**config.mk**
```make
export PLATFORM = asap7
export DESIGN_NAME = arb_mux
export DESIGN_NICKNAME = d
export VERILOG_FILES = /design/src/rtl/arb_mux_pkg.sv /design/src/rtl/arb_mux_rr_arbiter.sv /design/src/rtl/arb_mux.sv
export SDC_FILE = /design/constraint.sdc
export NUM_CORES = 1
export LEC_CHECK = 0
export ABC_AREA = 1
export BUFFER_PORTS_ARGS = -buffer_cell BUFx2_ASAP7_75t_R
export CAP_MARGIN = 10
export CORE_UTILIZATION = 25
export CORNER = TC
export CTS_CLUSTER_SIZE = 10
export DETAILED_ROUTE_END_ITERATION = 8
export GPL_TIMING_DRIVEN = 0
export SLEW_MARGIN = 40
export SYNTH_ARGS = -nofsm -noshare
export SYNTH_HDL_FRONTEND = slang
export SYNTH_SLANG_ARGS = --single-unit
```
**constraint.sdc**
```tcl
# times in ps, capacitances in fF
create_clock -name clk -period 450 [get_ports clk]
set_input_delay 45 -clock clk [delete_from_list [all_inputs] [get_ports clk]]
set_output_delay 45 -clock clk [all_outputs]
set_load 3 [all_outputs]
```
**src/rtl/arb_mux_pkg.sv**
```systemverilog
// Shared definitions for the N-way arbitrated multiplexer family.
// sel_width() is reused by any block that needs an index into N channels.
package arb_mux_pkg;

    typedef enum logic [0:0] {
        ARB_FIXED = 1'b0,
        ARB_RR    = 1'b1
    } arb_mode_e;

    localparam int DEFAULT_WIDTH = 32;
    localparam int DEFAULT_N     = 4;

    // Bits needed to index n channels, never less than one.
    function automatic int sel_width(input int n);
        int w;
        w = 1;
        while ((1 << w) < n) begin
            w = w + 1;
        end
        return w;
    endfunction

endpackage

```
**src/rtl/arb_mux_rr_arbiter.sv**
```systemverilog
// Grant selection for arb_mux: round-robin from a pointer, or fixed priority.
// The pointer remembers the last granted channel so it gets lowest priority next.
module rr_arbiter
    import arb_mux_pkg::*;
#(
    parameter  int N    = DEFAULT_N,
    parameter  int RR   = 1,
    localparam int SELW = sel_width(N)
) (
    input  logic            clk,
    input  logic            reset,
    input  logic [N-1:0]    req,
    input  logic            advance,
    output logic [N-1:0]    gnt_onehot,
    output logic [SELW-1:0] gnt_idx
);

    logic [SELW-1:0] ptr_r;
    logic [SELW-1:0] gnt_idx_s;
    logic            found_s;

    // Priority search: first requester at or after base, wrapping modulo N
    always_comb begin
        int   base_s;
        int   idx_s;
        logic hit_s;
        gnt_idx_s = '0;
        found_s   = 1'b0;
        idx_s     = 0;
        hit_s     = 1'b0;
        base_s    = (RR != 0) ? (int'(ptr_r) + 1) : 0;
        for (int k = 0; k < N; k++) begin
            idx_s     = (base_s + k) % N;
            hit_s     = req[idx_s[SELW-1:0]] & ~found_s;
            gnt_idx_s = hit_s ? idx_s[SELW-1:0] : gnt_idx_s;
            found_s   = found_s | hit_s;
        end
    end

    assign gnt_idx    = gnt_idx_s;
    assign gnt_onehot = found_s ? ({{(N-1){1'b0}}, 1'b1} << gnt_idx_s) : {N{1'b0}};

    // Pointer follows the winner only when the grant is actually taken
    always_ff @(posedge clk or posedge reset) begin
        if (reset) begin
            ptr_r <= SELW'(N - 1);
        end else if (advance && (RR != 0)) begin
            ptr_r <= gnt_idx_s;
        end
    end

endmodule

```
**src/rtl/arb_mux.sv**
```systemverilog
// N-channel arbitrated multiplexer with a one-entry registered output stage.
// The stage refills in the same cycle it drains, so throughput is one word per cycle.
module arb_mux
    import arb_mux_pkg::*;
#(
    parameter  int WIDTH = DEFAULT_WIDTH,
    parameter  int N     = DEFAULT_N,
    parameter  int RR    = 1,
    localparam int SELW  = sel_width(N)
) (
    input  logic               clk,
    input  logic               reset,
    input  logic [N-1:0]       in_valid,
    output logic [N-1:0]       in_ready,
    input  logic [N*WIDTH-1:0] in_data,
    output logic               out_valid,
    input  logic               out_ready,
    output logic [WIDTH-1:0]   out_data,
    output logic [SELW-1:0]    out_sel
);

    logic             can_accept_s;
    logic             in_xfer_s;
    logic [N-1:0]     gnt_onehot_s;
    logic [SELW-1:0]  gnt_idx_s;
    logic [WIDTH-1:0] sel_data_s;

    logic             out_valid_r;
    logic [WIDTH-1:0] out_data_r;
    logic [SELW-1:0]  out_sel_r;

    rr_arbiter #(
        .N  (N),
        .RR (RR)
    ) u_arb (
        .clk        (clk),
        .reset      (reset),
        .req        (in_valid),
        .advance    (in_xfer_s),
        .gnt_onehot (gnt_onehot_s),
        .gnt_idx    (gnt_idx_s)
    );

    assign can_accept_s = ~out_valid_r | out_ready;
    assign in_ready     = can_accept_s ? gnt_onehot_s : {N{1'b0}};
    assign in_xfer_s    = can_accept_s & (|gnt_onehot_s);
    assign sel_data_s   = in_data[int'(gnt_idx_s) * WIDTH +: WIDTH];

    // Output stage: load on accept, empty on drain, otherwise hold
    always_ff @(posedge clk or posedge reset) begin
        if (reset) begin
            out_valid_r <= 1'b0;
            out_data_r  <= {WIDTH{1'b0}};
            out_sel_r   <= {SELW{1'b0}};
        end else if (in_xfer_s) begin
            out_valid_r <= 1'b1;
            out_data_r  <= sel_data_s;
            out_sel_r   <= gnt_idx_s;
        end else if (out_ready) begin
            out_valid_r <= 1'b0;
        end
    end

    assign out_valid = out_valid_r;
    assign out_data  = out_data_r;
    assign out_sel   = out_sel_r;

endmodule

```
==> metrics, run 1 <==
outcome=complete, no violations; vias per inst=6.13; RSZ-0062 raised after global routing=yes; Clock Path Buffers=2; Layout Skew=3.76 ps; Tcrit/Tclk final=97.4%; core area=231 µm²; slowest CP cell=DFFASRHQNx1; # IOs=174; wire per inst=2.21 µm; clk root buf=BUFx4; maximum clock rate=2280 MHz; DPL Wire Length=1.51 mm; first-pass GRT wire length=2.73 mm; CP cell instances=BUFx3 > XOR2x2 > OAI21x1 > NAND2x2 > NOR3x2 > NAND2x1 > NAND2x2 > BUFx6f > AND3x1 > BUFx2; share of cells above drive strength 1=35.9%; Core Rows=56; Req. time, crit path=405 ps; largest net degree at the start of global routing=18; total track usage=7.37%; Netlist cell types=22; Slew Limit Fails=0; vias in the first global route=5,092; register area=14.0 µm²; Area Growth Syn to Fin=35.4%; CTS Sinks=37; Setup Viol. Count Final=0; Crit Path Max Fanout=10; grt ovf=0; Setup TNS Final=0 ps; area taken by multi-input logic gates=39.2 µm²; Clk Latency, worst-skew pair=58 ps; kind of critical path=flop to output port; ant diodes=0; min cycle time layout=438 ps; max cap viols=0; Mapped Cells=476; flops & latches, synth=37; number of remaining DRC errors=0; Fillers=1,221; final net count=847; Largest stage delay, worst path=79 ps; reg2reg setup slack=26 ps; # H-tree levels=2; DIE HEIGHT=17.4 µm; Critical Path AT=393 ps; ANT nets after route=0; final WL=1.82 mm; initial core utilization=25.5%; Warnings, synthesis=1; TritonCTS Buffers=5; Final Hold Viols=0; Die Wd=17.4 µm; DR vias=5,060; CTS clk-pin slew, worst paths=25 ps; drt pass-1 iters=3; Mapped Avg Cell Area=0.124 µm²; Hold Crit Class=primary input to async pin; pin slew with the least headroom to its limit=83.5 ps; Worst slew margin=73.9%; CP dominant cell by count=NAND2x2; Seq/Total Area, Yosys=23.8%; routability cong.=0.542; IO buf count=173; crit start category=flop; Critical Path End Type=output port; CTS tree=done; Iter 0 DRT Violations=29; Post-Syn Area=59.0 µm²; die area=301 µm²
-- cell type report --
type                            count  share of cell area, %
Sequential cell                    37                   17.6
Timing Repair Buffer              196                   18.6
Multi-Input combinational cell    338                   49.2
Inverter                           64                   3.69
Clock buffer                        7                  0.950
Tie cell                           37                   2.03
Clock inverter                      1                 0.0913
Tap cell                          112                   4.09
Buffer                             33                   3.76
-- per-layer routing --
metal | GRT usage, % | wire length [µm] | part of all wire [%] | up-vias
M7 | 0 | 0 | 0 | -
M6 | 0 | 0 | 0 | 0
M5 | 3.49 | 144 | 7.9 | 0
M4 | 2.82 | 156 | 8.6 | 118
M3 | 14.2 | 813 | 45 | 247
M2 | 15.7 | 706 | 39 | 2699
M1 | - | - | - | 1996
-- placed cells by master (no fill, tap or decap), drive strengths merged --
cell type  Yosys  final
AND2           6      6
AND3          10     10
AO21           6      6
AOI21        102    102
BUF           36    236
DFFASRHQN     37     37
INV           64     65
NAND2         29     29
NAND3         50     50
NOR2          65     65
NOR3          11     11
OAI21         57     57
TIEHI          1     37
XNOR2          1      1
XOR2           1      1
-- cells by family (layout without fill, tap and decap cells) --
logic type,count (synthesis),in the layout,synth area share [%]
xor+xnor,2,2,0.544
flops,37,37,23.8
other cells,1,37,0.0742
buf+inv,100,301,10.1
simple gates,171,171,33.1
compound gates,165,165,32.3
-- per-stage QoR --
stage / instances / util [%] / setup slack [ps] / instance area [µm²] / hold WS (ps)
floorplan: 512 / - / 51.3 / 60.5 / 54.0
global placement: 797 / 33.1 / 3.17 / 76.4 / 69.5
detailed placement: 799 / 33.3 / 5.85 / 76.9 / 53.4
CTS: 817 / 34.1 / 3.01 / 78.9 / 2.50
global route: 825 / 34.5 / -4.28 / 79.8 / 1.33
finish: 825 / 34.5 / 11.8 / 79.8 / 3.73
-- cells in the mapped netlist (all sizes together) --
master / count / share of area [%]
NOR3: 11 / 3.0
AOI21: 102 / 20
AND2: 6 / 0.89
INV: 64 / 4.9
AND3: 10 / 1.5
BUF: 36 / 5.2
XNOR2: 1 / 0.27
NOR2: 65 / 9.7
NAND3: 50 / 14
DFFASRHQN: 37 / 24
TIEHI: 1 / 0.074
NAND2: 29 / 4.4
OAI21: 57 / 11
XOR2: 1 / 0.27
AO21: 6 / 0.89
-- repair_timing --
item                                   4_1_cts  5_1_grt
pin swaps                                    3        1
setup buffers                               12        8
setup endpoints to repair                    4        4
hold buffers                                 1        0
resized for setup                           12        3
endpoints found under the hold margin        6        0
-- flip-flops by register name (all words and copies together) (netlist names) --
| register | flops |
|---|---|
| out_data | 32 |
| out_sel | 2 |
| out_valid | 1 |
| u_arb.ptr_r | 2 |
-- critical path: cells and delay by family, from the launching register on --
| kind | cells | cell delay [ps] |
|---|---|---|
| simple gates | 5 | 109 |
| buf+inv | 3 | 82 |
| flops | 1 | 79 |
| xor+xnor | 1 | 42 |
| compound gates | 1 | 19 |
-- final timing paths --
kind	start	cells after the start	endpoint
min in group clk	in_data[91]	3	out_data[27]$_DFFE_PP0P_
max in group asynchronous	reset	4	u_arb.ptr_r[1]$_DFFE_PP1P_
worst min-delay path	reset	3	out_data[10]$_DFFE_PP0P_
worst max register to register	u_arb.ptr_r[0]$_DFFE_PP1P_	13	out_data[15]$_DFFE_PP0P_
worst min register to register	out_data[30]$_DFFE_PP0P_	3	out_data[30]$_DFFE_PP0P_
worst max-delay path	u_arb.ptr_r[0]$_DFFE_PP1P_	10	in_ready[2]
Power of run 1 is left out: the tool's default activity adds up to more than one toggle a clock period on the data nets, which glitch-free logic cannot reach.
==> run 2, diff against run 1 <==
--- a/config.mk
+++ b/config.mk
@@ -13,6 +13,8 @@
 export CTS_CLUSTER_SIZE = 10
 export DETAILED_ROUTE_END_ITERATION = 8
 export GPL_TIMING_DRIVEN = 0
+export PLACE_DENSITY = 0.48
+export SETUP_SLACK_MARGIN = 40.0
 export SLEW_MARGIN = 40
 export SYNTH_ARGS = -nofsm -noshare
 export SYNTH_HDL_FRONTEND = slang
==> run 2 against run 1 <==
Effect of this change:
- sequential share of layout area decreased by 0.94 points
- critical path depth rose by 1
- routed wire length up 4.6%
- register-to-register slack gained 17 ps
- clock skew shrank 0.72 ps
- die area unchanged
- via count is 4.4% higher
- fmax is 1.1% higher
- critical endpoint is now in_ready[1]
==> metrics, run 2 (synthesis gave the netlist of run 1 again) <==
outcome=complete, no violations; RSZ-0062 raised after global routing=yes; Hold Crit Class=primary input to flop; share of cells above drive strength 1=38.8%; CP cell instances=BUFx3 > XOR2x2 > OAI21x1 > NAND2x2 > NOR3x1 > NAND2x1 > NAND2x2 > INVx5 > BUFx12f > AND3x1 > BUFx3; number of remaining DRC errors=0; Slew Limit Fails=0; # H-tree levels=2; reg2reg setup slack=43 ps; core area=231 µm²; initial core utilization=25.5%; Area Growth Syn to Fin=43.0%; drt pass-1 iters=2; crit start category=flop; clk root buf=BUFx4; Iter 0 DRT Violations=38; vias per inst=6.22; Worst slew margin=76.8%; DPL Wire Length=1.55 mm; ANT nets after route=0; total track usage=7.61%; Setup crit start=u_arb.ptr_r[0]$_DFFE_PP1P_; end of the critical path=in_ready[1]; maximum clock rate=2310 MHz; Clock Path Buffers=2; final WL=1.90 mm; Setup TNS Final=0 ps; max cap viols=0; TritonCTS Buffers=5; CTS clk-pin slew, worst paths=23 ps; Core Rows=56; IO buf count=173; wire per inst=2.24 µm; die area=301 µm²; commonest non-fill, non-tap cell in the layout=BUFx2; Layout Skew=3.04 ps; most frequent cells in the layout=181 x BUFx2, 102 x AOI21x1, 63 x NOR2x1; CTS tree=done; # IOs=174; routed wl M4=132 µm; min cycle time layout=434 ps; CTS Sinks=37; slowest CP cell=DFFASRHQNx1; RR Endpoint=out_data[15]$_DFFE_PP0P_; worst-case reg-to-reg path depth=14; final net count=873; Critical Path End Type=output port; first-pass GRT wire length=2.83 mm; kind of critical path=flop to output port; pin slew with the least headroom to its limit=74.4 ps; DIE HEIGHT=17.4 µm; Largest stage delay, worst path=79 ps; vias in the first global route=5,270; ant diodes=0; DR vias=5,283; Critical Path AT=389 ps; Fillers=1,245; routability cong.=0.560; Tcrit/Tclk final=96.3%; wl on M2=743 µm; Crit Path Max Fanout=4; Largest register FFs=32; grt ovf=0; largest net degree at the start of global routing=18; Setup Viol. Count Final=0; Clk Latency, worst-skew pair=57 ps; reg2reg start=u_arb.ptr_r[0]$_DFFE_PP1P_; Final Hold Viols=0; Die Wd=17.4 µm; WL M3=878 µm; Req. time, crit path=405 ps
[run 2: worst max-delay path: cells and delay by family, from the launching register on]
| kind | cells | cell delay, ps |
|---|---|---|
| compound gates | 1 | 18 |
| xor+xnor | 1 | 40 |
| buf+inv | 4 | 80 |
| flops | 1 | 79 |
| simple gates | 5 | 111 |
[run 2: metrics by stage]
step	instance area [µm²]	setup slack [ps]	hold WS [ps]	instances	util, %
after floorplan	60.5	51.3	54.0	512	-
after global placement	76.4	2.63	70.1	797	33.1
after detailed placement	76.9	1.60	49.4	799	33.3
after CTS	81.5	6.57	0.298	835	35.3
after global routing	84.3	1.87	5.19	850	36.5
final	84.3	16.5	7.91	850	36.5
[run 2: what timing repair did]
item                                    4_1_cts  5_1_grt
setup buffers                                28       10
cloned                                        0        4
hold buffers                                  1        1
resized for setup                            41       40
endpoints found under the setup margin       32       36
pin swaps                                    10       12
hold endpoints to repair                      4        4
[run 2: how the worst min path moves through the flow]
stage	from	endpoint	slack, ps	cells past startpoint
global route	in_data[60]	out_data[28]$_DFFE_PP0P_	5	3
detailed placement	reset	out_data[8]$_DFFE_PP0P_	49	2
global placement	out_data[1]$_DFFE_PP0P_	out_data[1]$_DFFE_PP0P_	70	3
floorplan	in_data[33]	out_data[1]$_DFFE_PP0P_	54	2
finish	in_data[55]	out_data[23]$_DFFE_PP0P_	8	3
CTS	reset	out_data[8]$_DFFE_PP0P_	0.3	3
[run 2: area by class of cell]
cell class | count | area [µm²] | share of cell area (%)
Inverter | 64 | 3.00 | 3.56
Tap cell | 112 | 3.27 | 3.87
Timing Repair Buffer | 218 | 17.4 | 20.7
Sequential cell | 37 | 14.0 | 16.6
Buffer | 36 | 4.87 | 5.78
Multi-Input combinational cell | 338 | 39.3 | 46.6
Timing Repair inverter | 1 | 0.0583 | 0.0692
Clock buffer | 7 | 0.758 | 0.899
Tie cell | 37 | 1.62 | 1.92
[run 2: per-layer routing]
metal	up-vias	part of all wire [%]	global-route usage [%]
M1	2048	-	-
M5	0	7.8	3.66
M7	-	0	0
M6	0	0	0
M2	2798	39	16.8
M3	313	46	14.8
M4	124	6.9	2.04
Power of run 2 is left out for the same reason.
